## src/rtl/instr_fetch_unit.sv

```systemverilog
// Program counter and instruction-fetch stage.
// Holds the current PC and fetches one 32-bit word per PC over a req/ack
// handshake. It hands the word to decode over a valid/ready handshake.
// Memory timeouts are retried a bounded number of times before the unit
// parks in ERROR. Misaligned PC loads are rejected and flagged.
module instr_fetch_unit #(
  parameter logic [15:0] RESET_PC    = 16'h0000,
  parameter int unsigned TIMEOUT     = 8,
  parameter int unsigned MAX_RETRIES = 3
) (
  input  logic        clk,
  input  logic        reset,
  input  logic [15:0] NewPC,
  input  logic        PCLoad,
  output logic [15:0] OldPC,
  output logic        imem_req,
  output logic [15:0] imem_addr,
  input  logic        imem_ack,
  input  logic [31:0] imem_rdata,
  output logic [31:0] Instruction,
  output logic        InstrValid,
  input  logic        InstrReady,
  output logic        Misaligned,
  output logic        FetchError,
  output logic [15:0] FetchCount
);

  typedef enum logic [2:0] {
    S_FETCH,
    S_RETRY,
    S_HOLD,
    S_WAIT_PC,
    S_ERROR
  } state_t;

  localparam logic [7:0] TO_LAST = 8'(TIMEOUT - 1);
  localparam logic [7:0] RT_MAX  = 8'(MAX_RETRIES);

  state_t      state, state_nx;
  logic        run;
  logic [7:0]  tcnt;
  logic [7:0]  rcnt;
  logic [15:0] pc;
  logic [31:0] instr;
  logic [15:0] fcnt;
  logic        mis;

  logic        aligned;
  logic        pc_load;
  logic        set_mis;
  logic        capture;
  logic        tcnt_inc;
  logic        tcnt_clr;
  logic        rcnt_inc;

  // run holds imem_req low during the first cycle after reset. The request
  // then rises only once reset has been sampled low, and any ack seen while
  // reset is still settling is ignored.
  assign imem_req    = (state == S_FETCH) && run;
  assign imem_addr   = pc;
  assign OldPC       = pc;
  assign Instruction = instr;
  assign InstrValid  = (state == S_HOLD);
  assign FetchError  = (state == S_ERROR);
  assign Misaligned  = mis;
  assign FetchCount  = fcnt;
  assign aligned     = (NewPC[1:0] == 2'b00);

  // Next-state and datapath control decode
  always_comb begin
    state_nx = state;
    pc_load  = 1'b0;
    set_mis  = 1'b0;
    capture  = 1'b0;
    tcnt_inc = 1'b0;
    tcnt_clr = 1'b0;
    rcnt_inc = 1'b0;
    unique case (state)
      S_FETCH: begin
        if (run) begin
          if (imem_ack) begin
            capture  = 1'b1;
            state_nx = S_HOLD;
          end else if (tcnt == TO_LAST) begin
            tcnt_clr = 1'b1;
            state_nx = S_RETRY;
          end else begin
            tcnt_inc = 1'b1;
          end
        end
      end
      S_RETRY: begin
        rcnt_inc = 1'b1;
        tcnt_clr = 1'b1;
        if (rcnt + 8'd1 == RT_MAX) state_nx = S_ERROR;
        else                       state_nx = S_FETCH;
      end
      S_HOLD: begin
        if (InstrReady) begin
          // A misaligned target on the combined accept+load is rejected the
          // same way as in WAIT_PC, so the unit then waits for a good PC.
          if (PCLoad && aligned) begin
            pc_load  = 1'b1;
            state_nx = S_FETCH;
          end else begin
            set_mis  = PCLoad;
            state_nx = S_WAIT_PC;
          end
        end
      end
      S_WAIT_PC: begin
        if (PCLoad) begin
          if (aligned) begin
            pc_load  = 1'b1;
            state_nx = S_FETCH;
          end else begin
            set_mis  = 1'b1;
          end
        end
      end
      S_ERROR: state_nx = S_ERROR;
      default: state_nx = S_FETCH;
    endcase
  end

  // State, PC, instruction latch, counters and sticky flag
  always_ff @(posedge clk) begin
    if (reset) begin
      state <= S_FETCH;
      run   <= 1'b0;
      tcnt  <= '0;
      rcnt  <= '0;
      pc    <= RESET_PC;
      instr <= '0;
      fcnt  <= '0;
      mis   <= 1'b0;
    end else begin
      state <= state_nx;
      run   <= 1'b1;
      if (capture) begin
        instr <= imem_rdata;
        fcnt  <= fcnt + 16'd1;
        rcnt  <= '0;
        tcnt  <= '0;
      end else begin
        if (tcnt_clr)      tcnt <= '0;
        else if (tcnt_inc) tcnt <= tcnt + 8'd1;
        if (rcnt_inc)      rcnt <= rcnt + 8'd1;
      end
      if (pc_load) pc  <= NewPC;
      if (set_mis) mis <= 1'b1;
    end
  end

endmodule

```

## config.mk

```make
export PLATFORM = asap7
export DESIGN_NAME = instr_fetch_unit
export DESIGN_NICKNAME = d
export VERILOG_FILES = /design/src/rtl/instr_fetch_unit.sv
export SDC_FILE = /design/constraint.sdc
export NUM_CORES = 1
export LEC_CHECK = 0
export ABC_AREA = 1
export BUFFER_PORTS_ARGS = -buffer_cell BUFx2_ASAP7_75t_R
export CAP_MARGIN = 20
export CELL_PAD_IN_SITES_DETAIL_PLACEMENT = 1
export CELL_PAD_IN_SITES_GLOBAL_PLACEMENT = 1
export CORE_ASPECT_RATIO = 0.6
export CORE_MARGIN = 1
export CORE_UTILIZATION = 44
export CORNER = TC
export CTS_CLUSTER_DIAMETER = 15
export DETAILED_ROUTE_END_ITERATION = 10
export PLACE_DENSITY = 0.9
export SYNTH_ARGS = -nofsm -noshare
export SYNTH_HDL_FRONTEND = slang
export SYNTH_SLANG_ARGS = --single-unit
```

## constraint.sdc

```tcl
# times in ps, capacitances in fF
create_clock -name clk -period 700 [get_ports clk]
set_input_delay 35 -clock clk [delete_from_list [all_inputs] [get_ports clk]]
set_output_delay 35 -clock clk [all_outputs]
set_load 5 [all_outputs]
```

## asap7_excerpts/config.mk

```make
# Some lines of asap7/config.mk
# The design's config.mk overrides what is set with ?=.
export DONT_USE_CELLS          = *x1p*_ASAP7* *xp*_ASAP7*
export DONT_USE_CELLS          += SDF* ICG*
export MIN_ROUTING_LAYER       ?= M2
export MIN_CLK_ROUTING_LAYER   ?= M4
export MAX_ROUTING_LAYER       ?= M7
```

## asap7_excerpts/tech.lef

```lef
# Some lines of asap7/lef/asap7_tech_1x_201209.lef
LAYER M2
  TYPE ROUTING ;
  DIRECTION HORIZONTAL ;
  WIDTH 0.018 ;
  PITCH 0.045 0.036 ;
END M2
LAYER M3
  TYPE ROUTING ;
  DIRECTION VERTICAL ;
  PITCH 0.036 ;
  WIDTH 0.018 ;
END M3
LAYER M4
  TYPE ROUTING ;
  DIRECTION HORIZONTAL ;
  PITCH 0.048 ;
  WIDTH 0.024 ;
END M4
LAYER M5
  TYPE ROUTING ;
  DIRECTION VERTICAL ;
  PITCH 0.048 ;
  WIDTH 0.024 ;
END M5
LAYER M6
  TYPE ROUTING ;
  DIRECTION HORIZONTAL ;
  PITCH 0.064 ;
  WIDTH 0.032 ;
END M6
LAYER M7
  TYPE ROUTING ;
  DIRECTION VERTICAL ;
  PITCH 0.064 ;
  WIDTH 0.032 ;
  TYPE ROUTING ;
  DIRECTION VERTICAL ;
END M7
# Some lines of asap7/lef/asap7sc7p5t_28_R_1x_220121a.lef
SITE asap7sc7p5t
  CLASS CORE ;
  SIZE 0.054 BY 0.270 ;
END asap7sc7p5t
```

## asap7_excerpts/setRC.tcl

```tcl
# Some lines of asap7/setRC.tcl
# kohm/um and fF/um, for estimates until the routed wires are extracted.
set_layer_rc -layer M2 -resistance 4.62311E-02 -capacitance 1.84542E-01
set_layer_rc -layer M3 -resistance 3.63251E-02 -capacitance 1.53955E-01
set_layer_rc -layer M4 -resistance 2.03083E-02 -capacitance 1.89434E-01
set_layer_rc -layer M5 -resistance 1.93005E-02 -capacitance 1.71593E-01
set_layer_rc -layer M6 -resistance 1.18619E-02 -capacitance 1.76146E-01
set_layer_rc -layer M7 -resistance 1.25311E-02 -capacitance 1.47030E-01
set_wire_rc -signal -resistance 3.23151E-02 -capacitance 1.73323E-01
set_wire_rc -clock -resistance 5.13971E-02 -capacitance 1.44549E-01
```

## asap7_excerpts/cells.lib

```liberty
/* An excerpt, not the whole library; the values are those that the flow read. It holds, for a
   selection of cell families, the type with the most instances after synthesis of the first run.
   Some cells of the worst setup path after synthesis of the first run are included. Delay tables
   are given for some arcs of that path, cut to the rows and columns near its slews and loads. Of an
   arc's conditions, only those that set its delay on the path are kept. Further tables are
   examples, with their first few index points only. All files have the units and conditions of the
   first. Everything else is left out. */
/* asap7/lib/NLDM/asap7sc7p5t_AO_RVT_TT_nldm_211120.lib.gz */
library (asap7sc7p5t_AO_RVT_TT_nldm_211120) {
  delay_model : table_lookup;
  capacitive_load_unit (1,ff);
  leakage_power_unit : "1pW";
  time_unit : "1ps";
  voltage_unit : "1V";
  input_threshold_pct_fall : 50;
  input_threshold_pct_rise : 50;
  nom_temperature : 25;
  nom_voltage : 0.7;
  output_threshold_pct_fall : 50;
  output_threshold_pct_rise : 50;
  slew_lower_threshold_pct_fall : 10;
  slew_lower_threshold_pct_rise : 10;
  slew_upper_threshold_pct_fall : 90;
  slew_upper_threshold_pct_rise : 90;
  operating_conditions (PVT_0P7V_25C) {
    process : 1;
    temperature : 25;
    voltage : 0.7;
  }
  lu_table_template (delay_template_7x7_x1) {
    variable_1 : input_net_transition;
    variable_2 : total_output_net_capacitance;
  }
  cell (AO21x1_ASAP7_75t_R) {
    area : 0.08748;
    pin (Y) {
      direction : output;
      function : "(A1 * A2) + (B)";
      timing () {
        related_pin : "B";
        timing_sense : positive_unate;
        timing_type : combinational;
        when : "(!A1 * A2)";
        cell_fall (delay_template_7x7_x1) {
          index_1 ("10, 20");
          index_2 ("0.72, 1.44");
          values ( \
            "22.0584, 25.1099", \
            "24.6174, 27.6486" \
          );
        }
      }
    }
    pin (A1) {
      direction : input;
      capacitance : 0.556025;
    }
    pin (A2) {
      direction : input;
      capacitance : 0.57002;
    }
    pin (B) {
      direction : input;
      capacitance : 0.570737;
    }
  }
}
/* asap7/lib/NLDM/asap7sc7p5t_INVBUF_RVT_TT_nldm_220122.lib.gz */
library (asap7sc7p5t_INVBUF_RVT_TT_nldm_211120) {
  lu_table_template (delay_template_7x7_x1) {
    variable_1 : input_net_transition;
    variable_2 : total_output_net_capacitance;
  }
  cell (BUFx6f_ASAP7_75t_R) {
    area : 0.1458;
    pin (Y) {
      direction : output;
      function : "A";
      timing () {
        related_pin : "A";
        timing_sense : positive_unate;
        timing_type : combinational;
        cell_fall (delay_template_7x7_x1) {
          index_1 ("5, 10, 20, 40");
          index_2 ("5.76, 11.52, 23.04");
          values ( \
            "18.1043, 21.8641, 28.5753", \
            "19.9362, 23.7036, 30.4251", \
            "23.4789, 27.2467, 33.9522", \
            "29.6023, 33.501, 40.2615" \
          );
        }
      }
    }
    pin (A) {
      direction : input;
      capacitance : 1.20287;
    }
  }
  cell (INVx1_ASAP7_75t_R) {
    area : 0.04374;
    leakage_power () {
      value : 51.1588;
    }
    pin (Y) {
      direction : output;
      function : "!A";
    }
    pin (A) {
      direction : input;
      capacitance : 0.619928;
    }
  }
  cell (INVx3_ASAP7_75t_R) {
    area : 0.0729;
    pin (Y) {
      direction : output;
      function : "!A";
      timing () {
        related_pin : "A";
        timing_sense : negative_unate;
        timing_type : combinational;
        cell_rise (delay_template_7x7_x1) {
          index_1 ("40, 80");
          index_2 ("2.88, 5.76");
          values ( \
            "17.0825, 23.2044", \
            "23.0968, 31.5099" \
          );
        }
      }
    }
    pin (A) {
      direction : input;
      capacitance : 1.76686;
    }
  }
}
/* asap7/lib/NLDM/asap7sc7p5t_OA_RVT_TT_nldm_211120.lib.gz */
library (asap7sc7p5t_OA_RVT_TT_nldm_211120) {
  cell (OA21x2_ASAP7_75t_R) {
    area : 0.10206;
    leakage_power () {
      value : 177.822;
    }
    pin (Y) {
      direction : output;
      function : "(A1 * B) + (A2 * B)";
    }
    pin (A1) {
      direction : input;
      capacitance : 0.554684;
    }
    pin (A2) {
      direction : input;
      capacitance : 0.584891;
    }
    pin (B) {
      direction : input;
      capacitance : 0.572654;
    }
  }
}
/* asap7/lib/NLDM/asap7sc7p5t_SEQ_RVT_TT_nldm_220123.lib */
library (asap7sc7p5t_SEQ_RVT_TT_nldm_220123) {
  lu_table_template (delay_template_7x7) {
    variable_1 : input_net_transition;
    variable_2 : total_output_net_capacitance;
  }
  power_lut_template (passive_power_template_7x1) {
    variable_1 : input_transition_time;
  }
  cell (DFFHQNx1_ASAP7_75t_R) {
    area : 0.2916;
    leakage_power () {
      value : 229.737;
    }
    pin (QN) {
      direction : output;
      function : "IQN";
      timing () {
        related_pin : "CLK";
        timing_sense : non_unate;
        timing_type : rising_edge;
        cell_fall (delay_template_7x7) {
          index_1 ("5, 10, 20");
          index_2 ("2.88, 5.76");
          values ( \
            "58.9449, 71.3712", \
            "60.6831, 73.1098", \
            "63.9543, 76.3841" \
          );
        }
      }
    }
    pin (CLK) {
      direction : input;
      capacitance : 0.474736;
      internal_power () {
        when : "(!D * !QN)";
        fall_power (passive_power_template_7x1) {
          index_1 ("5, 10, 20");
          values ( \
            "0.573837, 0.570405, 0.564506" \
          );
        }
      }
    }
    pin (D) {
      direction : input;
      capacitance : 0.558822;
    }
    ff (IQN,IQNN) {
      clocked_on : "CLK";
      next_state : "!D";
    }
  }
}
/* asap7/lib/NLDM/asap7sc7p5t_SIMPLE_RVT_TT_nldm_211120.lib.gz */
library (asap7sc7p5t_SIMPLE_RVT_TT_nldm_211120) {
  lu_table_template (delay_template_7x7_x1) {
    variable_1 : input_net_transition;
    variable_2 : total_output_net_capacitance;
  }
  cell (NAND2x1_ASAP7_75t_R) {
    area : 0.08748;
    leakage_power () {
      value : 91.2355;
    }
    pin (Y) {
      direction : output;
      function : "(!A) + (!B)";
    }
    pin (A) {
      direction : input;
      capacitance : 0.990183;
    }
    pin (B) {
      direction : input;
      capacitance : 0.990331;
    }
  }
  cell (NAND2x2_ASAP7_75t_R) {
    area : 0.1458;
    pin (Y) {
      direction : output;
      function : "(!A) + (!B)";
      timing () {
        related_pin : "B";
        timing_sense : negative_unate;
        timing_type : combinational;
        cell_rise (delay_template_7x7_x1) {
          index_1 ("10, 20, 40");
          index_2 ("2.88, 5.76");
          values ( \
            "13.3457, 19.2224", \
            "16.9193, 22.8014", \
            "22.6464, 30.0821" \
          );
        }
      }
    }
    pin (A) {
      direction : input;
      capacitance : 1.92205;
    }
    pin (B) {
      direction : input;
      capacitance : 2.03952;
    }
  }
  cell (NOR2x2_ASAP7_75t_R) {
    area : 0.1458;
    pin (Y) {
      direction : output;
      function : "(!A * !B)";
      timing () {
        related_pin : "A";
        timing_sense : negative_unate;
        timing_type : combinational;
        cell_fall (delay_template_7x7_x1) {
          index_1 ("20, 40");
          index_2 ("2.88, 5.76, 11.52");
          values ( \
            "16.426, 21.2654, 30.7164", \
            "21.9103, 27.9938, 37.7915" \
          );
        }
      }
    }
    pin (A) {
      direction : input;
      capacitance : 1.93079;
    }
    pin (B) {
      direction : input;
      capacitance : 2.05083;
    }
  }
}
```

; ---- Cells and area after synthesis of the first run, for the excerpt's cell types
[synth_cells_by_type]
columns = lib_cell, count, area_um2
row1 = INVx1, 101, 4.418
row2 = DFFHQNx1, 85, 24.786
row3 = OA21x2, 69, 7.042
row4 = NAND2x1, 52, 4.549
row5 = AO21x1, 17, 1.487
row6 = NOR2x2, 4, 0.583
row7 = NAND2x2, 2, 0.292
row8 = BUFx6f, 1, 0.146
row9 = INVx3, 1, 0.073
row10 = other types (19), 180, 18.123
row11 = total, 512, 61.498

; ---- Worst setup path after synthesis of the first run, arc by arc
; OpenSTA, ideal clock, no wires.
[synth_launch]
kind = register to register
launch_clock_arrival_ps = 0.0
[synth_arcs]
columns = lib_cell, pins, edges, input_slew_ps, load_fF, arc_delay_ps
row1 = DFFHQNx1, CLK->QN, rise->fall, 0.0, 4.42, 63.8
row2 = INVx3, A->Y, fall->rise, 44.7, 4.91, 22.3
row3 = NOR2x2, A->Y, rise->fall, 25.5, 4.64, 21.1
row4 = NAND2x2, B->Y, fall->rise, 24.1, 3.04, 18.4
row5 = NOR2x2, B->Y, rise->fall, 20.7, 6.87, 22.1
row6 = NOR2x2, B->Y, fall->rise, 40.5, 4.34, 24.4
row7 = NAND2x1, B->Y, rise->fall, 30.6, 1.19, 13.9
row8 = AO21x1, B->Y, fall->fall, 16.1, 1.20, 25.7
row9 = BUFx6f, A->Y, fall->fall, 13.2, 8.81, 23.1
row10 = AOI21x1, B->Y, fall->rise, 14.7, 0.56, 12.5
[synth_capture]
t_arrival_ps = 247.2
required_ps = 679.3
path_slack_ps = 432.1

==> results of run 1 <==
## state kept, by name, indices dropped and copies added (netlist names)
name,count
rcnt,8
state,3
run,1
FetchCount,16
OldPC,16
Misaligned,1
Instruction,32
tcnt,8
## cells by family (layout without fill, tap and decap cells)
kind of cell | after synthesis | after routing | synth area share
xor+xnor | 11 | 11 | 0.0287
buf+inv | 138 | 301 | 0.117
compound gates | 136 | 136 | 0.235
flops | 85 | 85 | 0.403
simple gates | 142 | 142 | 0.216
## placed cells by master, fill, tap and decap left out
master    count
AND2x2       15
AND3x1       20
AND4x1        3
AO21x1       17
AO22x1        3
AOI21x1      22
AOI22x1       1
BUFx2       182
BUFx24        2
BUFx4         9
BUFx4f        3
DFFHQNx1     85
INVx1       100
INVx2         2
INVx3         2
INVx6         1
NAND2x1      52
NAND2x2       2
NAND3x1       4
NOR2x1       27
NOR2x2        4
NOR3x1        2
OA211x2      14
OA21x2       69
OAI21x1       9
OAI22x1       1
OR3x1        12
OR4x1         1
XNOR2x2       1
XOR2x2       10
## layout make-up
type / instances / area [um^2] / share of cell area
multi-input cells: 289 / 29.5 / 0.386
flip-flops and latches: 85 / 24.8 / 0.325
repair buffers: 182 / 13.3 / 0.174
inverters: 103 / 4.56 / 0.0598
clock buffers: 14 / 2.14 / 0.0281
well taps: 66 / 1.92 / 0.0252
clock inverters: 2 / 0.190 / 0.00248
## power by group
group	total (mW)	switching [mW]	internal, mW
sequential	0.155	0.00324	0.152
clock	0.113	0.0523	0.0609
combinational	0.0625	0.0355	0.0270
## final timing paths
check / start / to / slack, ps / cells past startpoint
max: state[2]$_SDFFE_PP0P_ / Instruction[13]$_SDFFE_PP0P_ / 249 / 6
min: InstrReady / state[1]$_SDFFE_PP0P_ / 3 / 4
max reg2reg: state[2]$_SDFFE_PP0P_ / Instruction[13]$_SDFFE_PP0P_ / 249 / 6
min reg2reg: Misaligned$_SDFFE_PP0P_ / Misaligned$_SDFFE_PP0P_ / 55 / 1
## critical path: stages, from the launching register on
cell and delay (ps):
DFFHQNx1 70, NAND2x2 29, NOR2x2 22, NAND2x2 20
NOR2x2 67, INVx1 153, OA21x2 52
## routing by layer
layer  vias to the layer above  part of all wire  global-route usage  wire (um)
M7                           -                 0                   0          0
M6                           0                 0                   0          0
M5                           0             0.039              0.0286         59
M4                          74             0.082              0.0281        124
M3                         273              0.49               0.202        744
M2                        2623              0.39               0.207        584
M1                        1918                 -                   -          -
## what timing repair did
item	in CTS	in global routing
hold buffers	45	1
setup buffers	0	0
hold endpoints to repair	45	1
## through the flow
stage / total power [mW] / hold slack, ps
final: 0.331 / 3.01
after global routing: 0.338 / 1.60
after CTS: 0.331 / 0.373
after detailed placement: 0.219 / 54.8
after global placement: 0.218 / 54.1
after floorplan: 0.205 / 45.8
==> run metrics, run 1 <==
status finished clean; Synth Warn # 1; Slew HR 0.227; count leader, synth INVx1; sequential area share after synthesis 0.403; All-Layer GR Usage 0.0962; CP Capture Type flop; Async SR Flop Fraction 0; PostCTS Resize Cnt 0; RSZ-0062 raised after global routing false; clock sink count 85; Final ANT Viol Nets 0; CTS clk-pin slew, worst paths 27 ps; Setup WS pre-CTS 263 ps; Placed Area 70.7 um^2; first-pass GRT wire length 2.40 mm; gr ovfl total 0; number of distinct library cells after synthesis 28; final core occ 0.563; Buffers on Ports 136; FF+latch count, synth 85; Core Box Area 136 um^2; Via Count between 4k and 5k; DRC errors left 0; first drt pass iteration count 4; H-Tree Depth 3; Hold Vio Cnt, Final 0; Die H about 11 um; WL final 1.51 mm; drt via density between 6 and 7; die area 193 um^2; setup TNS 0 ps; placed cells 679; gp weighted congestion roughly 0.56; endpoints failing setup 0; Startpoint Class flop; Worst-Margin Slew 247 ps; Root Buffer BUFx4; Clock Skew ~4.8 ps; WP data arrival 503 ps; vias in the first global route 4892; max-slew violations 0; count of standard-cell rows 33; Avg Synthesized Cell Area 0.120 um^2; Max clock buf depth 2; VDD IR max 0.00172 V; # IOs 137; Synth top area share 0.403; Required @ worst endpoint 752 ps; Mapped Cells 512; Die Wd 17.3 um; Layout area overhead 24.2%; initial DRC count 75; cts bufs inserted 9; Lkg Pwr 73.3 nW; post-synthesis cell area 61.5 um^2; MaxCap Viol Count 0; Commonest cells post-synth INVx1, DFFHQNx1, OA21x2; Nets 723; worst hold path type primary input to flop; Worst-Skew Late Latency 65 ps; P per Cell Area 4330 nW/um^2; largest net degree at the start of global routing 62; CTS tree done; Worst Path Class, Setup flop to flop; post-DP HPWL 1.06 mm; Peak Freq about 2200 MHz; fin worst setup slack around 250 ps; share of cells above drive strength 1 0.468; Syn Nets 565; Synth Flop Type DFFHQNx1; Layout fillers just over 1k; Final Instance Area 76.4 um^2; top cells by area, synth DFFHQNx1, OA21x2, NAND2x1; final worst path period share 0.644; non-filler instance count after layout 741; Tmin final 451 ps; worst-path fanout max 44; area leader, netlist DFFHQNx1; n_diodes 0; Starting Density 0.453; per-cell routed wire length 2.04 um
Power figures use the tool's default switching activity.
==> run 2, diff against run 1 <==
--- a/config.mk
+++ b/config.mk
@@ -12,11 +12,11 @@
 export CELL_PAD_IN_SITES_GLOBAL_PLACEMENT = 1
 export CORE_ASPECT_RATIO = 0.6
 export CORE_MARGIN = 1
-export CORE_UTILIZATION = 44
+export CORE_UTILIZATION = 40
 export CORNER = TC
 export CTS_CLUSTER_DIAMETER = 15
 export DETAILED_ROUTE_END_ITERATION = 10
-export PLACE_DENSITY = 0.9
+export PLACE_DENSITY = 0.83
 export SYNTH_ARGS = -nofsm -noshare
 export SYNTH_HDL_FRONTEND = slang
 export SYNTH_SLANG_ARGS = --single-unit
==> constraint.sdc (replaced) <==
# times in ps, capacitances in fF
create_clock -name clk -period 450 [get_ports clk]
set_input_delay 22.5 -clock clk [delete_from_list [all_inputs] [get_ports clk]]
set_output_delay 22.5 -clock clk [all_outputs]
set_load 5 [all_outputs]
==> run metrics, run 2 (synthesis gave the netlist of run 1 again) <==
final worst path period share 0.744 (was 0.644); Pint 0.352 mW (was 0.240 mW); die area 209 um^2 (was 193 um^2); worst-path fanout max 18 (was 44); Die H 11.6 um (was 11.2 um); placed cells 686 (was 679); drt via density 6.36 (was 6.60); combinational share of power 0.211 (was 0.189); Required @ worst endpoint 499 ps (was 752 ps); setup TNS 0 ps (unchanged); CP dominant cell by count NOR2x2; CP max stage delay 73 ps (was 153 ps); Worst-Skew Late Latency 65 ps (about the same); n_diodes 0 (unchanged); MaxCap Viol Count 0 (unchanged); status finished clean (unchanged); Via Count 4983 (was 4888); first-pass GRT wire length 2.43 mm (was 2.40 mm); Clock Skew 5.19 ps (was 4.76 ps); Peak Freq 2990 MHz (was 2220 MHz); VDD IR max 0.00215 V (was 0.00172 V); post-DP HPWL 1.09 mm (was 1.06 mm); commonest non-fill, non-tap cell in the layout BUFx2 (unchanged); max FFs per register 32 (unchanged); Clk network pwr share 0.295 (was 0.342); PostCTS Resize Cnt 0 (unchanged); gp weighted congestion 0.558 (was 0.565); Die Wd 18.0 um (was 17.3 um); Sw Pwr 0.136 mW (was 0.0910 mW); DRC errors left 0 (unchanged); Nets 762 (was 723); count of standard-cell rows 35 (was 33); Slew HR 0.257 (was 0.227); Buffers on Ports 136 (unchanged); Hold Vio Cnt, Final 0 (unchanged); Starting Density 0.409 (was 0.453); Worst Path Class, Setup flop to flop (unchanged); max-slew violations 0 (unchanged); Layout area overhead 28.2% (was 24.2%); Max clock buf depth 2 (unchanged); H-Tree Depth 3 (unchanged); Net Sw Frac 0.279 (was 0.275); CTS clk-pin slew, worst paths 25 ps (was 27 ps); endpoints failing setup 0 (unchanged); per-cell routed wire length 1.95 um (was 2.04 um); critical path cell sequence INVx3, NOR2x2, NAND2x2, NOR2x2, NOR2x2, NAND2x1, AO21x1, AOI21x1 (was NAND2x2, NOR2x2, NAND2x2, NOR2x2, INVx1, OA21x2); Final Instance Area 78.9 um^2 (was 76.4 um^2); All-Layer GR Usage 0.0892 (was 0.0962); Root Buffer BUFx4 (unchanged); Reg power frac 0.494 (was 0.469); Final ANT Viol Nets 0 (unchanged); reg2reg setup slack 115 ps (was 249 ps); highest-count cells in the layout ignoring fill and taps BUFx2, INVx1, DFFHQNx1, OA21x2, NAND2x1 (unchanged); initial DRC count 81 (was 75); CTS tree done (unchanged); WL final 1.53 mm (was 1.51 mm); Startpoint Class flop (unchanged); Lkg Pwr 75.4 nW (was 73.3 nW); CP Capture Type flop (unchanged); Tmin final 335 ps (was 451 ps); P per Cell Area 6190 nW/um^2 (was 4330 nW/um^2); # IOs 137 (unchanged); vias in the first global route 5059 (was 4892); non-filler instance count after layout 784 (was 741); first drt pass iteration count 3 (was 4); Worst-Margin Slew 238 ps (was 247 ps); share of cells above drive strength 1 0.497 (was 0.468); RSZ-0062 raised after global routing false (unchanged); largest net degree at the start of global routing 62 (unchanged); worst hold path type primary input to flop (unchanged); Core Box Area 151 um^2 (was 136 um^2); cts bufs inserted 9 (unchanged); slowest CP cell DFFHQNx1 (was INVx1); gr ovfl total 0 (unchanged); clock sink count 85 (unchanged); Placed Area 71.1 um^2 (was 70.7 um^2); WP data arrival 384 ps (was 503 ps)
-- run 2: timing repair --
item,in CTS,in global routing
hold endpoints to repair,53,0
hold buffers,82,0
setup buffers,0,0
-- run 2: area by class of cell --
type | count | area, um^2
clock buffer | 14 | 1.68
clock inverter | 2 | 0.146
sequential | 85 | 24.8
tap | 70 | 2.04
fill | 1138 | 71.7
timing repair buffer | 221 | 16.2
multi-input combinational | 289 | 29.5
inverter | 103 | 4.56
-- run 2: metrics by stage --
step	setup WS (ps)	hold slack [ps]	total power [mW]	utilization
finish	115	5.33	0.488	0.524
global route	101	1.19	0.501	0.524
CTS	117	2.80	0.490	0.524
detailed placement	120	50.0	0.341	0.472
global placement	130	49.9	0.339	0.472
floorplan	182	33.3	0.318	-
-- run 2: critical path: cells and delay by family, from the launching register on --
family | cells | cell delay [ps]
AO/OA/AOI/OAI | 2 | 81
AND/OR/NAND/NOR | 5 | 137
buffers and inverters | 1 | 24
flip-flops | 1 | 73
-- run 2: power groups by stage --
stage / logic, mW / clock network, mW / registers [mW]
finish: 0.103 / 0.144 / 0.241
floorplan: 0.0683 / 0 / 0.250
global placement: 0.0888 / 0 / 0.250
detailed placement: 0.0901 / 0 / 0.251
CTS: 0.102 / 0.147 / 0.241
global route: 0.107 / 0.153 / 0.241
-- run 2: path summary, 6_finish.rpt --
kind                              startpoint                         end  depth (start not counted)
setup / recovery       state[0]$_SDFFE_PP0P_        tcnt[7]$_SDFFE_PP0P_                          8
hold / removal                      NewPC[8]       OldPC[8]$_SDFFE_PP0P_                          3
setup reg to reg       state[0]$_SDFFE_PP0P_        tcnt[7]$_SDFFE_PP0P_                          8
hold reg to reg   FetchCount[4]$_SDFFE_PP0P_  FetchCount[4]$_SDFFE_PP0P_                          1
-- run 2: layer usage --
layer,share of wire,global-route usage,wire [um],vias up
M7,0,0,0,-
M6,0,0,0,0
M5,0.040,0.0281,61,0
M4,0.064,0.0254,97,75
M3,0.48,0.183,730,229
M2,0.42,0.198,635,2683
M1,-,-,-,1996
